### src/rtl/clk_divider_multi.sv
// Multi-channel programmable clock divider with glitch-free divisor reload and clean stop.
// Define CLKDIV_SYNC_EN to add sync_i, a global phase restart for all enabled channels.
module clk_divider_multi #(
  parameter int NUM_CH      = 4,
  parameter int DIV_W       = 16,
  parameter int DEFAULT_DIV = 2
) (
  input  logic                    clk_in,
  input  logic                    reset,
  input  logic [NUM_CH-1:0]       en_i,
  input  logic [NUM_CH-1:0]       load_i,
  input  logic [NUM_CH*DIV_W-1:0] div_i,
`ifdef CLKDIV_SYNC_EN
  input  logic                    sync_i,
`endif
  output logic [NUM_CH-1:0]       clk_out,
  output logic [NUM_CH-1:0]       tick_out,
  output logic [NUM_CH-1:0]       pending_o
);

  typedef enum logic {
    ST_IDLE = 1'b0,
    ST_RUN  = 1'b1
  } state_t;

  localparam logic [DIV_W-1:0] DIV_MIN = DIV_W'(2);
  localparam logic [DIV_W-1:0] DIV_RST = DIV_W'(DEFAULT_DIV);
  localparam logic [DIV_W-1:0] CNT_ONE = DIV_W'(1);

  logic sync_s;

`ifdef CLKDIV_SYNC_EN
  assign sync_s = sync_i;
`else
  assign sync_s = 1'b0;
`endif

  for (genvar c = 0; c < NUM_CH; c++) begin : g_ch
    state_t           state_r;
    logic [DIV_W-1:0] cnt_r;
    logic [DIV_W-1:0] div_r;
    logic [DIV_W-1:0] shadow_r;
    logic             pend_r;
    logic             clk_r;
    logic             tick_r;

    logic [DIV_W-1:0] eff_s;
    logic [DIV_W-1:0] high_s;
    logic [DIV_W-1:0] cnt_nxt_s;
    logic             wrap_s;
    logic             start_s;
    logic             stop_s;

    // Effective divisor, high time and period-boundary decode
    always_comb begin
      eff_s     = (div_r < DIV_MIN) ? DIV_MIN : div_r;
      high_s    = eff_s - (eff_s >> 1);
      cnt_nxt_s = cnt_r + CNT_ONE;
      wrap_s    = (state_r == ST_RUN) && (cnt_r == (eff_s - CNT_ONE));
      start_s   = en_i[c] && (sync_s || (state_r == ST_IDLE) || wrap_s);
      stop_s    = !en_i[c] && (sync_s || wrap_s);
    end

    // Period sequencer with shadowed divisor; a same-edge load lands after any apply
    always_ff @(posedge clk_in or posedge reset) begin
      if (reset) begin
        state_r  <= ST_IDLE;
        cnt_r    <= {DIV_W{1'b0}};
        div_r    <= DIV_RST;
        shadow_r <= DIV_RST;
        pend_r   <= 1'b0;
        clk_r    <= 1'b0;
        tick_r   <= 1'b0;
      end else begin
        if (start_s) begin
          state_r <= ST_RUN;
          cnt_r   <= {DIV_W{1'b0}};
          clk_r   <= 1'b1;
          tick_r  <= 1'b1;
          if (pend_r) begin
            div_r  <= shadow_r;
            pend_r <= 1'b0;
          end else begin
            div_r  <= div_r;
          end
        end else if (stop_s) begin
          state_r <= ST_IDLE;
          cnt_r   <= {DIV_W{1'b0}};
          clk_r   <= 1'b0;
          tick_r  <= 1'b0;
        end else if (state_r == ST_RUN) begin
          cnt_r  <= cnt_nxt_s;
          clk_r  <= (cnt_nxt_s < high_s);
          tick_r <= 1'b0;
        end else begin
          cnt_r  <= {DIV_W{1'b0}};
          clk_r  <= 1'b0;
          tick_r <= 1'b0;
        end
        if (load_i[c]) begin
          shadow_r <= div_i[c*DIV_W +: DIV_W];
          pend_r   <= 1'b1;
        end else begin
          shadow_r <= shadow_r;
        end
      end
    end

    assign clk_out[c]   = clk_r;
    assign tick_out[c]  = tick_r;
    assign pending_o[c] = pend_r;
  end

endmodule

### config.mk
export PLATFORM = ihp-sg13g2
export DESIGN_NAME = clk_divider_multi
export DESIGN_NICKNAME = d
export VERILOG_FILES = /design/src/rtl/clk_divider_multi.sv
export SDC_FILE = /design/constraint.sdc
export NUM_CORES = 1
export LEC_CHECK = 0
export ABC_AREA = 1
export BUFFER_PORTS_ARGS = -buffer_cell sg13g2_buf_2
export CORE_MARGIN = 25
export CORE_UTILIZATION = 55
export DETAILED_ROUTE_END_ITERATION = 10
export HOLD_SLACK_MARGIN = 0.06
export MAX_ROUTING_LAYER = Metal4
export PLACE_DENSITY = 0.72
export SYNTH_ARGS = -nofsm -noshare
export SYNTH_HDL_FRONTEND = slang
export SYNTH_SLANG_ARGS = --single-unit
### constraint.sdc
create_clock -name clk_in -period 6.93 [get_ports clk_in]
set_clock_uncertainty 0.05 [all_clocks]
set_input_delay 0.3465 -clock clk_in [delete_from_list [all_inputs] [get_ports clk_in]]
set_output_delay 0.3465 -clock clk_in [all_outputs]
set_load 0.03 [all_outputs]
After elaboration in Yosys (flattened, before gate mapping)
Cells that the tools add are included.
{"block": "totals", "register_bits": 208, "elab_cells": 136, "out_inout_bits": 12, "in_bits": 74}
{"block": "op_classes", "addsub": 12, "bitwise_logic": 4, "n_eq_ne": 4, "n_reduce_logical": 32, "muxes": 48, "order_cmp": 8}
{"op": "16-bit 2-to-1 mux", "count": 16}
{"op": "16-bit by 1-bit adder with 16-bit output (second input constant)", "count": 4}
{"op": "16-bit == test", "count": 4}
{"op": "16-bit less-than comparator", "count": 4}
{"op": "16-bit by 2-bit less-than comparator with 1-bit output (second input constant)", "count": 4}
{"op": "16-bit by 1-bit subtractor with 16-bit output (second input constant)", "count": 4}
{"op": "16-bit by 15-bit subtractor with 16-bit output", "count": 4}
{"op": "1-bit 2-to-1 mux", "count": 32}
{"op": "2-bit nonzero test", "count": 8}
{"op": "1-bit logical AND", "count": 12}
{"op": "2-bit AND reduction", "count": 4}
{"op": "1-bit zero test", "count": 4}
{"op": "1-bit logical OR", "count": 4}
{"op": "1-bit inverter", "count": 4}

Depth between registers and ports, before layout
Gate-level depths: netlist (run 1).
{"block": "depth", "ltp_word": 9, "mapped_depth": 28, "ltp_nobuf": 28}

Worst setup path after synthesis (run 1)
No wires, ideal clock.
{"block": "synth_path", "path_kind": "register to register", "from": "reg g_ch[2].div_r[7]", "to": "reg g_ch[2].div_r[15]", "slack_ns": 4.687, "n_path_buf": 3, "t_arrival_ns": 2.075, "period_less_slack_ns": 2.243, "path_stages_with_launch": 25, "required_ns": 6.762, "path_cell_list": "dfrbpq_1 > buf_16 > nor2_1 > nand2_1 > nor2_2 > nand2_2 > nand3_1 > nand2b_2 > nand3b_1 > nor2_2 > nand2_2 > nor2b_2 > nand2b_1 > nand2_1 > xnor2_1 > nor3_2 > nand3_1 > nand2_2 > buf_8 > nand2_2 > inv_8 > nand2_2 > buf_8 > nand2_2 > nand2_2"}
{"block": "synth_via", "elab_chain_cells": 8}
{"element": "start: declaration", "line_no": "41", "source": "logic [DIV_W-1:0] div_r;"}
{"element": "start signal: assignment", "line_no": "81", "source": "div_r <= shadow_r;"}
{"element": "start signal: assignment", "line_no": "84", "source": "div_r <= div_r;"}
{"element": "16-bit by 2-bit less-than comparator with 1-bit output", "line_no": "56", "source": "eff_s = (div_r < DIV_MIN) ? DIV_MIN : div_r;"}
{"element": "16-bit 2-to-1 mux *", "line_no": "56"}
{"element": "16-bit by 1-bit subtractor with 16-bit output *", "line_no": "59", "source": "wrap_s = (state_r == ST_RUN) && (cnt_r == (eff_s - CNT_ONE));"}
{"element": "16-bit == test *", "line_no": "59"}
{"element": "1-bit logical AND *", "line_no": "59"}
{"element": "1-bit logical OR *", "line_no": "60", "source": "start_s = en_i[c] && (sync_s || (state_r == ST_IDLE) || wrap_s);"}
{"element": "1-bit logical AND *", "line_no": "60"}
{"element": "2-bit AND reduction (no line) *"}
Every way passes the cells marked *; elsewhere a longest branch is shown, timed or not.
A chain may end at the register's enable or synchronous reset.

Worst setup path after layout (run 1)
{"block": "layout_path", "from": "reg g_ch[1].div_r[8]", "to": "reg g_ch[1].div_r[9]"}
{"block": "layout_via", "elab_chain_cells": 8}
{"element": "start: declaration", "line_no": "41"}
{"element": "start signal: assignment", "line_no": "81"}
{"element": "start signal: assignment", "line_no": "84"}
{"element": "16-bit by 2-bit less-than comparator with 1-bit output", "line_no": "56"}
{"element": "16-bit 2-to-1 mux *", "line_no": "56"}
{"element": "16-bit by 1-bit subtractor with 16-bit output *", "line_no": "59"}
{"element": "16-bit == test *", "line_no": "59"}
{"element": "1-bit logical AND *", "line_no": "59"}
{"element": "1-bit logical OR *", "line_no": "60"}
{"element": "1-bit logical AND *", "line_no": "60"}
{"element": "2-bit AND reduction (no line) *"}
Marked as above.

==> summary.txt, run 1 <==
Yosys
  – Post-synth top area cell: dfrbpq_1
  – Seq/Total Area, Yosys: 0.430
  – Top-area cell type share of the netlist area: 0.430
  – Average size of a mapped cell: 14.8 um^2
  – Post-Syn Area: 23700 um^2
  – Yosys reg bits: 208
  – Cells after synthesis: 1597
  – Ys Warns: 1
  – Syn_nets: 1671
  – Post-synth cell types: 34
  – Main area contributors after synthesis: dfrbpq_1 43%, xnor2_1 9.4%, nand2_1 8.8%

Clock tree
  – Post-CTS Setup Bufs: 0
  – # resized after CTS: 0
  – H-tree lvl count: 2
  – Worst skew pair latency: 0.30 ns
  – Clock buffer depth: 3
  – CTS Hold Bufs: 0
  – Clock transition at path regs: 0.03 ns
  – Clock Tree Root: buf_8
  – CTS tree: done
  – Sink Count: 208
  – TritonCTS buffer count: 31

STA
  – Max frequency: 0.344 GHz
  – Setup TNS: 0 ns
  – Fin crit share: 0.420
  – Pins Over Slew Limit: 0
  – Final setup vio count: 0
  – Final worst slack: 4.02 ns
  – Max-fanout violation count: 0
  – RSZ-0062 raised after global routing: no
  – Hold Fails Final Rpt: 0
  – Worst rel slew slack: 0.854
  – Worst Max-Slew Pin Slew: 0.367 ns
  – Tmin final: 2.91 ns

Route
  – Avg Vias per Cell: 5.68
  – DRC viols: 0
  – Iteration-0 DRC Markers: 468
  – Via count: 9678
  – Final ANT Viol Nets: 0
  – First-pass DRT Iterations: 4
  – Average wire per standard cell: 21.1 um
  – Routed WL: 36000 um

Layout
  – Antenna Cells: 0
  – Final Util: 0.595
  – Layout fillers: 2273
  – Most common cell after layout, fill and taps aside: nand2_1
  – Final Net Count: 1779
  – Register area: 10200 um^2
  – Multi-input combinational cell area: 11100 um^2
  – Layout cell share with drive strength beyond 1: 0.134
  – Most frequent cells in the layout: 287 x nand2_1, 208 x dfrbpq_1, 189 x inv_1
  – Area growth syn-to-layout: 6.04%

Place
  – Port-buffer cells: 85
  – Routability cong.: 0.602
  – Setup WS pre-CTS: 4.12 ns
  – Detailed Place HPWL: 28900 um

Floorplan
  – Cell row count: 54
  – Core region area: 42200 um^2
  – Die Ht: 258 um
  – N_taps: 0
  – I/O pins: 86
  – Die footprint: 66300 um^2
  – Die Wd: 258 um
  – Initial core utilization: 0.561

Worst setup path
  – WP data required: 7.06 ns
  – CP arrival: 3.04 ns
  – CP Max Fanout: 8
  – CP Class: register to register
  – Crit end category: register
  – Startpoint Class: register

Global route
  – Antenna violations before repair: 0
  – Total track usage: 0.0995
  – First-pass GRT wire length: 59300 um
  – Vias in the first global route: 9931
  – Pin count of the biggest net entering global routing: 9
  – Grt total ovfl: 0

Hold path
  – Worst Hold Class: input port to register

Run
  – Max Cap Viol: 0

Power and ir drop
  – VDD IR max: 3.35 mV
  – P per Cell Area: 183 nW/um^2
  – Leakage: 1210 nW

Status
  – Status: finished clean
logic make-up (layout without fill, tap and decap cells):
group                     count (synthesis)  in the layout  synth area share
muxes                                    60             60            0.0460
xor gates and xnor gates                172            172             0.105
buffers and inverters                   282            390             0.101
AOI/OAI and AO/OA                       116            116            0.0477
DFF                                     208            208             0.430
and+or+nand+nor                         759            759             0.270
area by class of cell:
| cell class | instances | area share |
|---|---|---|
| clock buffer | 33 | 0.0553 |
| timing repair buffer | 159 | 0.0521 |
| sequential | 208 | 0.406 |
| multi-input combinational | 1107 | 0.443 |
| inverter | 198 | 0.0444 |
cell usage after synthesis, drive strengths merged:
cell,instances
a21o,7
a21oi,38
a221oi,2
a22oi,23
and2,5
and3,2
buf,84
dfrbpq,208
inv,198
mux2,60
nand2,352
nand2b,25
nand3,80
nand3b,4
nand4,29
nor2,192
nor2b,31
nor3,32
nor4,7
o21ai,46
xnor2,153
xor2,19
worst paths after layout:
| kind | from | endpoint | slack (ns) | cells after the start |
|---|---|---|---|---|
| max | g_ch[1].div_r[8] | g_ch[1].div_r[9] | 4.02 | 22 |
| min | div_i[33] | g_ch[2].shadow_r[1] | 0.13 | 2 |
| max reg2reg | g_ch[1].div_r[8] | g_ch[1].div_r[9] | 4.02 | 22 |
| max in group asynchronous | reset | g_ch[2].shadow_r[11] | 5.29 | 7 |
| min in group asynchronous | reset | g_ch[1].shadow_r[9] | 0.34 | 2 |
| min reg2reg | g_ch[2].shadow_r[13] | g_ch[2].div_r[13] | 0.24 | 2 |
critical path, cell delays in order, from the launching register on:
cell and delay [ns]:
dfrbpq_1 0.28, nor2_2 0.10, inv_1 0.08, nor3_1 0.05, nand4_1 0.07, nand3_1 0.14
nand2b_1 0.15, nor2_2 0.11, nand4_1 0.33, inv_4 0.07, nand3_1 0.14, nand2b_2 0.17
nand2_2 0.04, nor2_1 0.04, nor2_1 0.08, nand2_1 0.06, nor2_1 0.09, nand2_1 0.08
nand2_2 0.09, buf_1 0.17, buf_1 0.19, nand4_1 0.15, nand2_1 0.06
through the flow:
step | total power [mW] | std cells | area [um^2] | hold slack [ns]
floorplan | 3.53 | 1597 | 23700 | 0.216
global placement | 3.58 | 1672 | 23700 | 0.232
detailed placement | 3.62 | 1672 | 23700 | 0.239
CTS | 4.61 | 1705 | 25100 | 0.101
global route | 4.87 | 1705 | 25100 | 0.0944
finish | 4.60 | 1705 | 25100 | 0.130
routing by layer:
metal	global-route usage	vias to the layer above	routed length (um)
Metal1	-	5390	-
Metal2	0.187	4168	20600
Metal3	0.109	120	14800
Metal4	0	0	659
Metal5	-	-	0
state kept, by name, summed over array words and instances (netlist names):
signal and cells:
g_ch.clk_r 4, g_ch.cnt_r 64, g_ch.pend_r 4, g_ch.div_r 64, g_ch.shadow_r 64, g_ch.state_r 4
g_ch.tick_r 4
report_power, final:
| part | internal [mW] | switching (mW) |
|---|---|---|
| sequential | 2.01 | 0.244 |
| combinational | 0.612 | 0.744 |
| clock | 0.636 | 0.343 |
| total | 3.26 | 1.33 |
Power figures use the tool's default switching activity.
==> run 2: changes to the inputs <==
--- a/config.mk
+++ b/config.mk
@@ -5,14 +5,14 @@
 export SDC_FILE = /design/constraint.sdc
 export NUM_CORES = 1
 export LEC_CHECK = 0
-export ABC_AREA = 1
+export ABC_AREA = 0
 export BUFFER_PORTS_ARGS = -buffer_cell sg13g2_buf_2
 export CORE_MARGIN = 25
 export CORE_UTILIZATION = 55
 export DETAILED_ROUTE_END_ITERATION = 10
 export HOLD_SLACK_MARGIN = 0.06
 export MAX_ROUTING_LAYER = Metal4
-export PLACE_DENSITY = 0.72
+export PLACE_DENSITY = 0.71
 export SYNTH_ARGS = -nofsm -noshare
 export SYNTH_HDL_FRONTEND = slang
 export SYNTH_SLANG_ARGS = --single-unit
==> constraint.sdc (replaced) <==
create_clock -name clk_in -period 2.7 [get_ports clk_in]
set_clock_uncertainty 0.05 [all_clocks]
set_input_delay 0.135 -clock clk_in [delete_from_list [all_inputs] [get_ports clk_in]]
set_output_delay 0.135 -clock clk_in [all_outputs]
set_load 0.03 [all_outputs]
==> run 2 against run 1 <==
Compared with the run above: via count is 38% higher; die area increased by 14%; worst setup slack got worse by 3.7 ns; largest cell class unchanged; utilization grew 0.53 points.
==> summary.txt, run 2 <==
Floorplan
  – Initial core utilization: 0.555
  – N_taps: 0
  – I/O pins: 86
  – Core region area: 50000 um^2
  – Die Wd: 275 um
  – Die Ht: 275 um
  – Die footprint: 75400 um^2
  – Cell row count: 59

Hold path
  – Worst Hold Class: input port to register

STA
  – Tmin final: 2.36 ns
  – Pins Over Slew Limit: 0
  – RSZ-0062 raised after global routing: no
  – Max frequency: 0.424 GHz
  – Max-fanout violation count: 0
  – Fin crit share: 0.874
  – Hold Fails Final Rpt: 0
  – Worst Max-Slew Pin Slew: 0.552 ns
  – Final setup vio count: 0
  – Setup TNS: 0 ns
  – Worst rel slew slack: 0.780

Run
  – Max Cap Viol: 0

Yosys
  – Cells after synthesis: 1883
  – Main area contributors after synthesis: dfrbpq_1 37%, mux2_1 9.0%, xnor2_1 5.3%
  – Syn_nets: 1957
  – Most numerous cell in the Yosys netlist: dfrbpq_1
  – Post-synth top cells: 208 x dfrbpq_1, 183 x buf_1, 153 x nor2_1
  – Ys Warns: 1
  – Yosys reg bits: 208
  – Seq/Total Area, Yosys: 0.367
  – Synth Flop Type: dfrbpq_1
  – Average size of a mapped cell: 14.7 um^2
  – Top-area cell type share of the netlist area: 0.367
  – Post-synth cell types: 35
  – Post-Syn Area: 27700 um^2
  – Post-synth top area cell: dfrbpq_1

Layout
  – Antenna Cells: 0
  – Largest regs: g_ch.cnt_r: 64 flops, g_ch.div_r: 64 flops, g_ch.shadow_r: 64 flops
  – Area growth syn-to-layout: 8.12%
  – Most common cell after layout, fill and taps aside: dfrbpq_1
  – Final Net Count: 2048
  – Layout cell share with drive strength beyond 1: 0.0724
  – Design area: 30000 um^2
  – Most frequent cells in the layout: 208 x dfrbpq_1, 153 x nor2_1, 151 x buf_1
  – Final cell count without fillers: 1974
  – Final Util: 0.600

Clock tree
  – Sink Count: 208
  – H-tree lvl count: 2
  – Clock transition at path regs: 0.03 ns
  – Clock buffer depth: 3
  – Worst skew pair latency: 0.31 ns
  – # resized after CTS: 0
  – CTS tree: done
  – Clock Tree Root: buf_8
  – TritonCTS buffer count: 31

Route
  – Average wire per standard cell: 26.6 um
  – First-pass DRT Iterations: 5
  – Avg Vias per Cell: 6.78
  – Routed WL: 52500 um
  – Iteration-0 DRC Markers: 926
  – Via count: 13400
  – Final ANT Viol Nets: 0
  – DRC viols: 0

Global route
  – Pin count of the biggest net entering global routing: 9
  – Antenna violations before repair: 0
  – Grt total ovfl: 0
  – Vias in the first global route: 13300
  – First-pass GRT wire length: 84700 um
  – Total track usage: 0.123

Worst setup path
  – CP Max Fanout: 8
  – CP peak stage delay: 0.26 ns
  – CP Class: register to register
  – CP cell instances: nor4_1 > and3_1 > a21oi_1 > a21o_1 > a221oi_1 > a221oi_1 > a21o_1 > nand3_1 > buf_4 > buf_1 > mux2_1
  – WP data required: 2.83 ns
  – Slowest-stage cell, CP: and3_1
  – Startpoint Class: register
  – CP arrival: 2.49 ns
  – Crit end category: register

Place
  – Total placed cells including tap cells: 1855
  – Port-buffer cells: 85
  – Detailed Place HPWL: 39200 um
  – DP Area: 27200 um^2
  – Routability cong.: 0.605

Power and ir drop
  – P per Cell Area: 394 nW/um^2
  – VDD IR max: 7.89 mV
  – Leakage: 1440 nW

Status
  – Status: finished clean
[run 2: routing by layer]
| metal | routed length [um] | vias to the layer above | track usage |
|---|---|---|---|
| Metal1 | - | 6803 | - |
| Metal2 | 28100 | 6183 | 0.230 |
| Metal3 | 22200 | 407 | 0.134 |
| Metal4 | 2140 | 0 | 0.00169 |
| Metal5 | 0 | - | - |
[run 2: cell type report]
class	count	area, um^2
inverters	77	421
clock buffers	33	1390
multi-input cells	1334	14700
flip-flops and latches	208	10200
fillers	2549	20000
repair buffers	322	3260
[run 2: critical path, delay by kind of cell, from the launching register on]
family	cells	cell delay (ns)
muxes	1	0.22
AOI/OAI and AO/OA	5	0.86
and+or+nand+nor	3	0.56
DFF	1	0.22
buffers and inverters	2	0.33
[run 2: metrics by stage]
| stage | total power, mW | hold WS (ns) | setup WS (ns) |
|---|---|---|---|
| global route | 12.4 | 0.157 | 0.112 |
| global placement | 9.04 | 0.224 | 0.373 |
| detailed placement | 9.15 | 0.225 | 0.302 |
| CTS | 11.8 | 0.133 | 0.274 |
| finish | 11.8 | 0.173 | 0.340 |
| floorplan | 8.62 | 0.162 | 0.519 |
[run 2: worst paths after layout]
| check | startpoint | endpoint | slack [ns] | cells after the start |
|---|---|---|---|---|
| min in group asynchronous | reset | g_ch[3].shadow_r[5] | 0.45 | 3 |
| worst max-delay path | g_ch[1].div_r[6] | g_ch[1].div_r[2] | 0.34 | 11 |
| worst min-delay path | load_i[0] | g_ch[0].pend_r | 0.17 | 3 |
| max in group asynchronous | reset | g_ch[2].pend_r | 1.34 | 7 |
| worst max register to register | g_ch[1].div_r[6] | g_ch[1].div_r[2] | 0.34 | 11 |
| worst min register to register | g_ch[3].cnt_r[0] | g_ch[3].cnt_r[0] | 0.24 | 1 |
[run 2: cells by family after synthesis]
group                     Yosys count  synth area share
DFF                               208             0.367
xor gates and xnor gates          141            0.0738
AOI/OAI and AO/OA                 316             0.117
and+or+nand+nor                   739             0.250
buffers and inverters             341             0.101
muxes                             138            0.0902
[run 2: timing repair]
action                                  4_1_cts  5_1_grt
endpoints found under the setup margin        0        4
hold buffers                                 83        0
hold endpoints to repair                     77        0
setup buffers                                 0        3
[run 2: power by group]
group / switching (mW) / total, mW / internal, mW
clock network: 0.892 / 2.53 / 1.63
logic: 2.07 / 3.73 / 1.66
registers: 0.547 / 5.55 / 5.00
total: 3.51 / 11.8 / 8.29
==> run 3: changes to the inputs <==
--- a/config.mk
+++ b/config.mk
@@ -10,6 +10,7 @@
 export CORE_MARGIN = 25
 export CORE_UTILIZATION = 55
 export DETAILED_ROUTE_END_ITERATION = 10
+export GPL_TIMING_DRIVEN = 0
 export HOLD_SLACK_MARGIN = 0.06
 export MAX_ROUTING_LAYER = Metal4
 export PLACE_DENSITY = 0.71
==> constraint.sdc (replaced) <==
create_clock -name clk_in -period 2.7 [get_ports clk_in]
set_clock_uncertainty 0.05 [all_clocks]
set_input_delay 0.27 -clock clk_in [delete_from_list [all_inputs] [get_ports clk_in]]
set_output_delay 0.27 -clock clk_in [all_outputs]
set_load 0.03 [all_outputs]
==> run 3 against run 2 <==
Compared with the run above: fmax down 9.0%; largest cell class unchanged; utilization up 2.2 points; critical endpoint is now g_ch[0].div_r[2]; final cell count up 8.6%; sequential share of layout area down 1.2 points; sequential power down 7.6%.
==> summary.txt, run 3 (synthesized netlist as in run 2, its figures left out) <==
Route
  – Routed WL: 56100 um
  – Average wire per standard cell: 26.2 um
  – Max Used Layer: Metal4
  – Metal4 WL post-DR: 2580 um
  – Avg Vias per Cell: 6.54
  – Detailed-routed wire length on Metal3: 23600 um
  – DRC viols: 0
  – First-pass DRT Iterations: 5
  – Via count: 14000
  – DRT Metal2 WL: 29900 um
  – Final ANT Viol Nets: 0
  – Iteration-0 DRC Markers: 1003

Power and ir drop
  – Leakage: 1360 nW
  – Seq pwr share: 0.416
  – Comb power frac: 0.380
  – Switching pwr: 3.68 mW
  – P per Cell Area: 396 nW/um^2
  – Internal power: 8.64 mW
  – Switching Share: 0.299
  – VDD IR max: 10.2 mV
  – Clock power frac: 0.204

Floorplan
  – N_taps: 0
  – Core region area: 50000 um^2
  – Initial core utilization: 0.555
  – Cell row count: 59
  – Die Ht: 275 um
  – Die footprint: 75400 um^2
  – I/O pins: 86
  – Die Wd: 275 um

Worst setup path
  – Worst path bufs/invs: 6
  – Reg2reg end: g_ch[0].div_r[2]
  – Crit end category: register
  – CP arrival: 2.72 ns
  – CP Class: register to register
  – R2R depth: 15
  – Reg2Reg Launch Point: g_ch[0].div_r[4]
  – CP cell instances: buf_16 > buf_1 > nor4_2 > buf_8 > nand4_1 > nor2_2 > a21o_2 > xor2_1 > nand4_1 > nor4_2 > o21ai_1 > buf_8 > buf_16 > buf_2 > mux2_1
  – Startpoint Class: register
  – CP peak stage delay: 0.21 ns
  – CP top delay family: simple AND/OR/NAND/NOR gates
  – Slowest-stage cell, CP: nand4_1
  – CP Max Fanout: 8
  – Reg-to-reg setup timing slack: 0.11 ns
  – WP data required: 2.83 ns

Place
  – Total placed cells including tap cells: 2096
  – Routability cong.: 0.601
  – Port-buffer cells: 81
  – Detailed Place HPWL: 44200 um

STA
  – Hold Fails Final Rpt: 0
  – Min Hold Slack: 0.0996 ns
  – Pins Over Slew Limit: 0
  – Max-fanout violation count: 0
  – Final setup vio count: 0
  – Max frequency: 0.386 GHz
  – Worst Max-Slew Pin Slew: 0.434 ns
  – Fin crit share: 0.960
  – Tmin final: 2.59 ns
  – Worst rel slew slack: 0.827

Layout
  – Most frequent cells in the layout: 306 x buf_1, 208 x dfrbpq_1, 151 x nor2_1
  – Multi-input combinational cell area: 14800 um^2
  – Final Net Count: 2218
  – Layout fillers: 2622
  – Layout cell share with drive strength beyond 1: 0.112
  – Largest regs: g_ch.cnt_r: 64 flops, g_ch.div_r: 64 flops, g_ch.shadow_r: 64 flops
  – Most common cell after layout, fill and taps aside: buf_1
  – Area growth syn-to-layout: 12.1%
  – Final cell count without fillers: 2144
  – Register area: 10200 um^2
  – Antenna Cells: 0
  – Final Util: 0.622

Clock tree
  – H-tree lvl count: 2
  – Clock transition at path regs: 0.03 ns
  – Worst skew pair latency: 0.31 ns
  – CTS tree: done
  – TritonCTS buffer count: 31
  – Clock buffer depth: 3
  – Sink Count: 208
  – Clock Tree Root: buf_8

Global route
  – Antenna violations before repair: 0
  – First-pass GRT wire length: 89100 um
  – Total track usage: 0.130
  – Vias in the first global route: 13900
  – Grt total ovfl: 0
  – Pin count of the biggest net entering global routing: 9

Hold path
  – Worst Hold Class: input port to register
  – Min-delay src: div_i[44]
  – Worst hold path depth: 2
  – Hold Crit Endpoint: g_ch[2].shadow_r[12]

Run
  – Max Cap Viol: 0

Status
  – Status: finished clean
-- run 3: cell types whose count changed in the layout (fill, tap and decap cells not counted), sizes merged --
cell	before	now
buf	272	518
dlygate4sd3	83	7
-- run 3: timing repair --
action / 4_1_cts / 5_1_grt
hold endpoints to repair: 4 / 3
hold buffers: 4 / 3
setup buffers: 1 / 7
pin swaps: 1 / 6
resized for setup: 5 / 21
endpoints found under the setup margin: 24 / 56
-- run 3: area by class of cell --
class	instances	area share
plain buffers	264	0.0772
clock buffers	33	0.0446
multi-input cells	1334	0.475
repair buffers	228	0.0615
inverters	77	0.0136
flip-flops and latches	208	0.328
-- run 3: through the flow --
stage           TNS [ns]  total power [mW]  worst slack [ns]  cell area, um^2
3_5_place_dp       -2.39              9.73            -0.224            29400
5_1_grt        -0.000898              13.0         -0.000898            31100
3_3_place_gp      -70.48              9.40            -0.452            28500
2_1_floorplan          0              8.62             0.384            27700
4_1_cts                0              12.3            0.0146            30900
6_report               0              12.3             0.107            31100
-- run 3: power by group through the flow --
stage	sequential [mW]	clock [mW]	combinational, mW
6_report	5.13	2.51	4.69
5_1_grt	5.17	2.66	5.15
4_1_cts	5.13	2.55	4.60
3_5_place_dp	5.16	0	4.57
3_3_place_gp	5.18	0	4.23
2_1_floorplan	5.14	0	3.49
-- run 3: worst register-to-register path: stages (launching register included) --
cell and delay (ns):
dfrbpq_1 0.20, buf_16 0.09, buf_1 0.15, nor4_2 0.19
buf_8 0.12, nand4_1 0.21, nor2_2 0.18, a21o_2 0.15
xor2_1 0.14, nand4_1 0.17, nor4_2 0.21, o21ai_1 0.13
buf_8 0.11, buf_16 0.08, buf_2 0.14, mux2_1 0.16
-- run 3: routing by layer --
layer   vias up  track usage
Metal1     7161            -
Metal2     6352        0.244
Metal3      500        0.142
Metal4        0      0.00276
Metal5        -            -
-- run 3: worst max path at each step --
stage,startpoint,to,cells past startpoint
3_3_place_gp,reset,g_ch[1].div_r[7],2
2_1_floorplan,reset,g_ch[0].clk_r,1
6_report,g_ch[0].div_r[4],g_ch[0].div_r[2],15
5_1_grt,g_ch[0].div_r[4],g_ch[0].div_r[2],15
4_1_cts,g_ch[2].div_r[11],g_ch[2].div_r[2],18
3_5_place_dp,g_ch[2].div_r[12],g_ch[2].div_r[2],18
